==> src/rtl/chip8_mem_arbiter_if.sv <==
// chip8_mem_arbiter_if
//   Bundles the loader, CPU and debug requester handshakes plus the RAM port
//   of the CHIP-8 memory arbiter.
//   slave  : arbiter view (requests and mem_rdata in; grants, valids, RAM controls out)
//   master : requester/RAM view (the mirror image)
//   Parameters: ADDR_W (RAM address width), DATA_W (RAM data width)
interface chip8_mem_arbiter_if #(
  parameter int ADDR_W = 12,
  parameter int DATA_W = 8
);
  // loader
  logic              load_mode;
  logic              load_start;
  logic              ld_req;
  logic [DATA_W-1:0] ld_wdata;
  logic              ld_gnt;
  logic [ADDR_W-1:0] ld_count;
  logic              ld_err;
  // CPU
  logic              cpu_req;
  logic              cpu_we;
  logic [ADDR_W-1:0] cpu_addr;
  logic [DATA_W-1:0] cpu_wdata;
  logic              cpu_gnt;
  logic              cpu_rvalid;
  logic              cpu_halt;
  // debug reader
  logic              dbg_req;
  logic [ADDR_W-1:0] dbg_addr;
  logic              dbg_gnt;
  logic              dbg_rvalid;
  // shared read data and RAM port
  logic [DATA_W-1:0] rdata;
  logic              mem_en;
  logic              mem_we;
  logic [ADDR_W-1:0] mem_addr;
  logic [DATA_W-1:0] mem_wdata;
  logic [DATA_W-1:0] mem_rdata;

  modport slave (
    input  load_mode, load_start, ld_req, ld_wdata,
    input  cpu_req, cpu_we, cpu_addr, cpu_wdata,
    input  dbg_req, dbg_addr, mem_rdata,
    output ld_gnt, ld_count, ld_err,
    output cpu_gnt, cpu_rvalid, cpu_halt,
    output dbg_gnt, dbg_rvalid, rdata,
    output mem_en, mem_we, mem_addr, mem_wdata
  );

  modport master (
    output load_mode, load_start, ld_req, ld_wdata,
    output cpu_req, cpu_we, cpu_addr, cpu_wdata,
    output dbg_req, dbg_addr, mem_rdata,
    input  ld_gnt, ld_count, ld_err,
    input  cpu_gnt, cpu_rvalid, cpu_halt,
    input  dbg_gnt, dbg_rvalid, rdata,
    input  mem_en, mem_we, mem_addr, mem_wdata
  );
endinterface

==> src/rtl/chip8_mem_arbiter.sv <==
// chip8_mem_arbiter
//   Shares the single-port 4 KiB CHIP-8 RAM between the boot ROM loader, the
//   CPU core and a debug reader. One access per cycle is registered onto the
//   RAM port; read data returns on rdata with the matching *_rvalid pulse.
//   While load_mode is high only the loader is served (auto-addressed from
//   LOAD_BASE) and the CPU is halted until outstanding reads have drained.
// Ports
//   clk    : clock
//   reset  : asynchronous, active-high reset
//   bus    : chip8_mem_arbiter_if.slave (requester handshakes + RAM port)
module chip8_mem_arbiter #(
  parameter int                ADDR_W    = 12,
  parameter int                DATA_W    = 8,
  parameter logic [ADDR_W-1:0] LOAD_BASE = 12'h200
) (
  input logic                clk,
  input logic                reset,
  chip8_mem_arbiter_if.slave bus
);

  localparam logic [1:0] ST_RUN   = 2'd0;
  localparam logic [1:0] ST_LOAD  = 2'd1;
  localparam logic [1:0] ST_DRAIN = 2'd2;

  localparam logic [ADDR_W-1:0] ONE_CNT = 1;
  localparam logic [ADDR_W:0]   ONE_PTR = 1;

  logic [1:0]        r_state;
  logic [1:0]        w_stateNext;
  logic              r_rrCpu;
  logic [ADDR_W:0]   r_ldPtr;
  logic [ADDR_W-1:0] r_ldCount;
  logic              r_ldErr;
  logic              r_ldGnt;
  logic              r_cpuGnt;
  logic              r_dbgGnt;
  logic              r_cpuRvalid;
  logic              r_dbgRvalid;
  logic              r_memEn;
  logic              r_memWe;
  logic [ADDR_W-1:0] r_memAddr;
  logic [DATA_W-1:0] r_memWdata;

  logic w_readInFlight;
  logic w_ldElig;
  logic w_ldOverflow;
  logic w_ldWin;
  logic w_cpuElig;
  logic w_dbgElig;
  logic w_cpuWin;
  logic w_dbgWin;

  // Only CPU/debug issue reads, so a read on the RAM port is one whose data
  // has not yet come back.
  assign w_readInFlight = r_memEn & ~r_memWe;

  // A requester granted this cycle still shows its req; mask it so the same
  // request is not issued twice. load_start wins over a coincident ld_req.
  assign w_ldElig     = bus.load_mode & bus.ld_req & ~bus.load_start & ~r_ldGnt;
  assign w_ldOverflow = r_ldPtr[ADDR_W];
  assign w_ldWin      = w_ldElig & ~w_ldOverflow;

  assign w_cpuElig = ~bus.load_mode & (r_state == ST_RUN) & bus.cpu_req & ~r_cpuGnt;
  assign w_dbgElig = ~bus.load_mode & (r_state == ST_RUN) & bus.dbg_req & ~r_dbgGnt;
  assign w_cpuWin  = w_cpuElig & (~w_dbgElig | r_rrCpu);
  assign w_dbgWin  = w_dbgElig & (~w_cpuElig | ~r_rrCpu);

  // DRAIN is also the reset state so the CPU stays halted until the first
  // edge after reset decides between RUN and LOAD.
  always_comb begin
    w_stateNext = r_state;
    case (r_state)
      ST_RUN:   if (bus.load_mode) w_stateNext = ST_LOAD;
      ST_LOAD:  if (!bus.load_mode) w_stateNext = ST_DRAIN;
      ST_DRAIN: begin
        if (bus.load_mode)      w_stateNext = ST_LOAD;
        else if (!w_readInFlight) w_stateNext = ST_RUN;
      end
      default:  w_stateNext = ST_DRAIN;
    endcase
  end

  always_ff @(posedge clk or posedge reset) begin
    if (reset) r_state <= ST_DRAIN;
    else       r_state <= w_stateNext;
  end

  // Loader pointer carries one extra bit so running off the top of RAM is
  // visible instead of silently wrapping to address 0.
  always_ff @(posedge clk or posedge reset) begin
    if (reset) begin
      r_ldPtr   <= {1'b0, LOAD_BASE};
      r_ldCount <= '0;
      r_ldErr   <= 1'b0;
    end else if (bus.load_start) begin
      r_ldPtr   <= {1'b0, LOAD_BASE};
      r_ldCount <= '0;
      r_ldErr   <= 1'b0;
    end else if (w_ldWin) begin
      r_ldPtr   <= r_ldPtr + ONE_PTR;
      r_ldCount <= r_ldCount + ONE_CNT;
    end else if (w_ldElig && w_ldOverflow) begin
      r_ldErr   <= 1'b1;
    end
  end

  // Registered RAM port and grants. Read valids follow the grant by one
  // cycle, matching the RAM's one-cycle read latency.
  always_ff @(posedge clk or posedge reset) begin
    if (reset) begin
      r_ldGnt     <= 1'b0;
      r_cpuGnt    <= 1'b0;
      r_dbgGnt    <= 1'b0;
      r_cpuRvalid <= 1'b0;
      r_dbgRvalid <= 1'b0;
      r_memEn     <= 1'b0;
      r_memWe     <= 1'b0;
      r_memAddr   <= '0;
      r_memWdata  <= '0;
      r_rrCpu     <= 1'b1;
    end else begin
      r_ldGnt     <= w_ldWin;
      r_cpuGnt    <= w_cpuWin;
      r_dbgGnt    <= w_dbgWin;
      r_cpuRvalid <= r_cpuGnt & ~r_memWe;
      r_dbgRvalid <= r_dbgGnt;
      r_memEn     <= w_ldWin | w_cpuWin | w_dbgWin;
      r_memWe     <= w_ldWin | (w_cpuWin & bus.cpu_we);
      if (w_ldWin) begin
        r_memAddr  <= r_ldPtr[ADDR_W-1:0];
        r_memWdata <= bus.ld_wdata;
      end else if (w_cpuWin) begin
        r_memAddr  <= bus.cpu_addr;
        r_memWdata <= bus.cpu_wdata;
      end else if (w_dbgWin) begin
        r_memAddr  <= bus.dbg_addr;
      end
      // the winner drops to lowest priority for the next contest
      if (w_cpuWin || w_dbgWin) r_rrCpu <= w_dbgWin;
    end
  end

  assign bus.ld_gnt     = r_ldGnt;
  assign bus.ld_count   = r_ldCount;
  assign bus.ld_err     = r_ldErr;
  assign bus.cpu_gnt    = r_cpuGnt;
  assign bus.cpu_rvalid = r_cpuRvalid;
  assign bus.cpu_halt   = (r_state != ST_RUN);
  assign bus.dbg_gnt    = r_dbgGnt;
  assign bus.dbg_rvalid = r_dbgRvalid;
  assign bus.rdata      = bus.mem_rdata;
  assign bus.mem_en     = r_memEn;
  assign bus.mem_we     = r_memWe;
  assign bus.mem_addr   = r_memAddr;
  assign bus.mem_wdata  = r_memWdata;

endmodule

==> src/flat_wrapper.sv <==
// flat-port wrapper written by rule: the top's interface ports become plain ports
module chip8_mem_arbiter_flat 
#(
  parameter int                ADDR_W    = 12,
  parameter int                DATA_W    = 8,
  parameter logic [ADDR_W-1:0] LOAD_BASE = 12'h200
)
  (clk, reset, bus_load_mode, bus_load_start, bus_ld_req, bus_ld_wdata, bus_cpu_req, bus_cpu_we, bus_cpu_addr, bus_cpu_wdata, bus_dbg_req, bus_dbg_addr, bus_mem_rdata, bus_ld_gnt, bus_ld_count, bus_ld_err, bus_cpu_gnt, bus_cpu_rvalid, bus_cpu_halt, bus_dbg_gnt, bus_dbg_rvalid, bus_rdata, bus_mem_en, bus_mem_we, bus_mem_addr, bus_mem_wdata);
  chip8_mem_arbiter_if #(.ADDR_W(ADDR_W), .DATA_W(DATA_W)) bus_i ();
  input logic clk;
  input logic reset;
  input wire logic [$bits(bus_i.load_mode)-1:0] bus_load_mode;
  input wire logic [$bits(bus_i.load_start)-1:0] bus_load_start;
  input wire logic [$bits(bus_i.ld_req)-1:0] bus_ld_req;
  input wire logic [$bits(bus_i.ld_wdata)-1:0] bus_ld_wdata;
  input wire logic [$bits(bus_i.cpu_req)-1:0] bus_cpu_req;
  input wire logic [$bits(bus_i.cpu_we)-1:0] bus_cpu_we;
  input wire logic [$bits(bus_i.cpu_addr)-1:0] bus_cpu_addr;
  input wire logic [$bits(bus_i.cpu_wdata)-1:0] bus_cpu_wdata;
  input wire logic [$bits(bus_i.dbg_req)-1:0] bus_dbg_req;
  input wire logic [$bits(bus_i.dbg_addr)-1:0] bus_dbg_addr;
  input wire logic [$bits(bus_i.mem_rdata)-1:0] bus_mem_rdata;
  output wire logic [$bits(bus_i.ld_gnt)-1:0] bus_ld_gnt;
  output wire logic [$bits(bus_i.ld_count)-1:0] bus_ld_count;
  output wire logic [$bits(bus_i.ld_err)-1:0] bus_ld_err;
  output wire logic [$bits(bus_i.cpu_gnt)-1:0] bus_cpu_gnt;
  output wire logic [$bits(bus_i.cpu_rvalid)-1:0] bus_cpu_rvalid;
  output wire logic [$bits(bus_i.cpu_halt)-1:0] bus_cpu_halt;
  output wire logic [$bits(bus_i.dbg_gnt)-1:0] bus_dbg_gnt;
  output wire logic [$bits(bus_i.dbg_rvalid)-1:0] bus_dbg_rvalid;
  output wire logic [$bits(bus_i.rdata)-1:0] bus_rdata;
  output wire logic [$bits(bus_i.mem_en)-1:0] bus_mem_en;
  output wire logic [$bits(bus_i.mem_we)-1:0] bus_mem_we;
  output wire logic [$bits(bus_i.mem_addr)-1:0] bus_mem_addr;
  output wire logic [$bits(bus_i.mem_wdata)-1:0] bus_mem_wdata;
  assign bus_i.load_mode = bus_load_mode;
  assign bus_i.load_start = bus_load_start;
  assign bus_i.ld_req = bus_ld_req;
  assign bus_i.ld_wdata = bus_ld_wdata;
  assign bus_i.cpu_req = bus_cpu_req;
  assign bus_i.cpu_we = bus_cpu_we;
  assign bus_i.cpu_addr = bus_cpu_addr;
  assign bus_i.cpu_wdata = bus_cpu_wdata;
  assign bus_i.dbg_req = bus_dbg_req;
  assign bus_i.dbg_addr = bus_dbg_addr;
  assign bus_i.mem_rdata = bus_mem_rdata;
  assign bus_ld_gnt = bus_i.ld_gnt;
  assign bus_ld_count = bus_i.ld_count;
  assign bus_ld_err = bus_i.ld_err;
  assign bus_cpu_gnt = bus_i.cpu_gnt;
  assign bus_cpu_rvalid = bus_i.cpu_rvalid;
  assign bus_cpu_halt = bus_i.cpu_halt;
  assign bus_dbg_gnt = bus_i.dbg_gnt;
  assign bus_dbg_rvalid = bus_i.dbg_rvalid;
  assign bus_rdata = bus_i.rdata;
  assign bus_mem_en = bus_i.mem_en;
  assign bus_mem_we = bus_i.mem_we;
  assign bus_mem_addr = bus_i.mem_addr;
  assign bus_mem_wdata = bus_i.mem_wdata;
  chip8_mem_arbiter #(.ADDR_W(ADDR_W), .DATA_W(DATA_W), .LOAD_BASE(LOAD_BASE)) u_core (.clk(clk), .reset(reset), .bus(bus_i));
endmodule
==> config.mk <==
export PLATFORM = asap7
export DESIGN_NAME = chip8_mem_arbiter_flat
export DESIGN_NICKNAME = d
export VERILOG_FILES = /design/src/rtl/chip8_mem_arbiter_if.sv /design/src/rtl/chip8_mem_arbiter.sv /design/src/flat_wrapper.sv
export SDC_FILE = /design/constraint.sdc
export NUM_CORES = 1
export LEC_CHECK = 0
export CORE_MARGIN = 1
export CORE_UTILIZATION = 55
export CORNER = BC
export DETAILED_ROUTE_END_ITERATION = 8
export DONT_BUFFER_PORTS = 1
export GPL_ROUTABILITY_DRIVEN = 1
export PLACE_DENSITY = 0.81
export SYNTH_ARGS = -nofsm -noshare
export SYNTH_HDL_FRONTEND = slang
export SYNTH_SLANG_ARGS = --single-unit
==> constraint.sdc <==
# times in ps, capacitances in fF
create_clock -name clk -period 220 [get_ports clk]
set_input_delay 22 -clock clk [delete_from_list [all_inputs] [get_ports clk]]
set_output_delay 22 -clock clk [all_outputs]
set_load 3 [all_outputs]
==> impl_metrics.py <==
metrics = {
    "floorplan": {
        "fp-row-count": 33,
        "core_area_um2": 80.83,
        "pin_count": 105,
        "floorplan.initialDensity_pct": 56.93,
        "die-area_um2": 124.2,
        "die_h_um": 11.15,
        "die_w_um": 11.15,
    },
    "timing": {
        "final.min_clock_period_ps": 209.7,
        "relSlewSlack_pct": 78.29,
        "fmax_mhz": 4768,
        "clock_skew_ps": 5.454,
        "rsz0062_at_grt": "no",
        "holdWs_ps": 3.805,
        "setup_tns_ps": 0,
        "worst_pin_slew_ps": 69.48,
        "setup_viol": 0,
        "period_share_pct": 95.33,
        "hold_viol_final": 0,
        "finalMaxSlewViolations": 0,
    },
    "flow_run": {
        "cap_violations": 0,
    },
    "synthesis": {
        "ys_warn_count": 1,
        "synth_ff_type": "DFFASRHQNx1",
        "synth_xor_area_share_pct": 2.788,
        "ys_seq_area_share_pct": 46.13,
        "yosys.area_share.simple_pct": 28.23,
        "netlist_instances": 333,
        "synth_compound_area_share_pct": 12.71,
        "netlist_area_um2": 46.01,
        "synth_comb_area_leader": "simple AND/OR/NAND/NOR gates",
        "synthArstFlopShare_pct": 100.0,
        "syn_avg_cell_area_um2": 0.1382,
        "ys_ff_latch": 56,
        "yosys.cell_types.count": 35,
        "synth_adder_area_share_pct": 0,
    },
    "placed_design": {
        "gp_congestion": 0.5525,
        "hpwlAfterDp_um": 718.1,
        "portBuffers": 0,
    },
    "power": {
        "ir_worst_vdd_uv": 5029,
        "power_mw": 0.8096,
        "leakage_nw": 27.21,
        "p_per_area_nw_per_um2": 14970,
    },
    "clocking": {
        "h-tree-depth": 2,
        "tritoncts": "built",
        "clockBufferDepth": 2,
        "clk_latency_ps": 45,
        "root_buffer": "BUFx2",
        "cts.sinks": 56,
        "clk_pin_slew_worst_paths_ps": 38,
        "numCtsBuffers": 5,
    },
    "final_layout": {
        "area_growth_pct": 17.52,
        "fillCellCount": 422,
        "layout-drive-gt1-share_pct": 35.01,
        "nNetsFinal": 492,
        "diodes": 0,
    },
    "worst_setup_path": {
        "path_buf_inv": 2,
        "end_kind": "flip-flop",
        "start_kind": "flip-flop",
        "worstPathCellList": "AND3x2 > OR4x2 > INVx2 > AND2x2 > OR4x1 > BUFx2",
        "arrival_ps": 241,
        "critPathSlowestCell": "DFFASRHQNx1",
        "slowest_delay_ps": 58,
        "cpLargestDelayFamily": "simple AND/OR/NAND/NOR gates",
        "setup.worst_path.class": "flip-flop to flip-flop",
        "crit_required_ps": 251,
        "path_max_fanout": 21,
    },
    "routing": {
        "drcViolationCount": 0,
        "finalWirelength_um": 970,
        "dr.pass1.iters": 4,
        "wl_per_cell_um": 1.928,
        "ant_nets": 0,
        "drtIter0Drc": 135,
        "vias_per_cell": 6.865,
        "vias": 3453,
    },
    "global_routing": {
        "grt_pass1_wl_um": 1528,
        "globalRouteTotalUtil_pct": 9.622,
        "grt_max_degree": 28,
        "grt_overflow_total": 0,
        "grt_pass1_vias": 3122,
    },
    "run_status": {
        "status": "complete, no violations",
    },
    "worst_hold_path": {
        "hold_path_class": "input port to flip-flop",
    },
}
Yosys cell counts, drive strengths merged (3+ instances only):
cell | number | area, um2
AND2 | 27 | 2.362
AND3 | 28 | 2.464
AND4 | 4 | 0.4082
AO21 | 13 | 1.137
BUF | 26 | 2.202
DFFASRHQN | 56 | 21.23
INV | 55 | 2.420
NAND2 | 6 | 0.5249
NOR2 | 8 | 0.6998
OA21 | 20 | 2.041
OAI21 | 6 | 0.6998
OR2 | 12 | 1.050
OR3 | 13 | 1.137
OR4 | 20 | 2.056
OR5 | 12 | 1.400
XNOR2 | 5 | 0.8019
XOR2 | 3 | 0.4811
cells by family (layout without fill, tap and decap cells):
| group | after synthesis | in the layout |
|---|---|---|
| other | 1 | 56 |
| DFF | 56 | 56 |
| xor gates and xnor gates | 8 | 8 |
| and+or+nand+nor | 135 | 135 |
| AOI/OAI and AO/OA | 52 | 52 |
| buffers and inverters | 81 | 130 |
flip-flops by register name, summed over array words and instances, names as in the netlist:
name / flops
u_core.bus.cpu_rvalid: 1
u_core.r_state: 2
u_core.bus.mem_en: 1
u_core.bus.mem_wdata: 8
u_core.bus.cpu_gnt: 1
u_core.bus.mem_addr: 12
u_core.bus.ld_count: 12
u_core.r_ldPtr: 13
u_core.bus.ld_err: 1
u_core.r_rrCpu: 1
u_core.bus.dbg_rvalid: 1
u_core.bus.mem_we: 1
u_core.bus.ld_gnt: 1
u_core.bus.dbg_gnt: 1
metal layers:
metal	GRT usage (%)	routed length, um
M2	21.39	286
M3	18.54	455
M4	3.364	163
M5	4.037	64
M6	0.05225	0
M7	0	0
area by class of cell:
cell class,instances,area (um2),area share (%)
Clock inverter,2,0.1604,0.2966
Sequential cell,56,21.23,39.26
Clock buffer,6,0.5978,1.105
Multi-Input combinational cell,195,20.12,37.21
Timing Repair Buffer,67,5.176,9.571
Inverter,55,2.420,4.476
Tie cell,56,2.449,4.530
Tap cell,66,1.925,3.559
placed cells by master, fill, tap and decap left out, types with 3 or more instances in the layout:
cell type,Yosys,layout
XOR2x2,3,3
XNOR2x2,5,5
AND4x1,4,4
TIEHIx1,1,56
OA21x2,20,20
OR3x1,13,13
NOR2x1,8,8
OAI21x1,6,6
AND2x2,27,27
BUFx2,17,56
OR5x1,12,12
INVx1,54,54
AO21x1,13,13
AND3x1,27,27
NAND2x1,6,6
OR2x2,12,12
OR4x1,19,19
BUFx3,6,15
DFFASRHQNx1,56,56
path summary, 6_finish.rpt:
path / startpoint / slack [ps] / end / depth (start not counted)
setup / recovery: u_core.r_rrCpu / 10 / u_core.bus.mem_addr[8] / 6
hold / removal: bus_dbg_addr[10] / 4 / u_core.bus.mem_addr[10] / 2
setup reg to reg: u_core.r_rrCpu / 10 / u_core.bus.mem_addr[8] / 6
hold reg to reg: u_core.bus.ld_count[9] / 44 / u_core.bus.ld_count[9] / 1
max in group asynchronous: reset / 164 / u_core.r_ldPtr[11] / 5
min in group asynchronous: reset / 11 / u_core.r_rrCpu / 4
per-stage QoR:
stage / instance area (um2) / instances / utilization, % / setup WS [ps]
floorplan: 48.42 / 388 / - / 30.70
global placement: 49.60 / 444 / 61.36 / 26.95
detailed placement: 49.60 / 444 / 61.36 / 24.19
CTS: 54.00 / 502 / 66.81 / 11.57
global route: 54.08 / 503 / 66.90 / 5.799
finish: 54.08 / 503 / 66.90 / 10.27
report_power, final:
group	internal, mW	switching, mW
sequential	0.328	0.0194
combinational	0.122	0.147
clock	0.0686	0.124
what timing repair did:
action,CTS,global route
endpoints found under the hold margin,47,1
setup buffers,0,0
hold buffers,50,1
gates resized for setup,0,0
setup endpoints to repair,0,0
No activity file was read; power rests on OpenSTA's default activity.
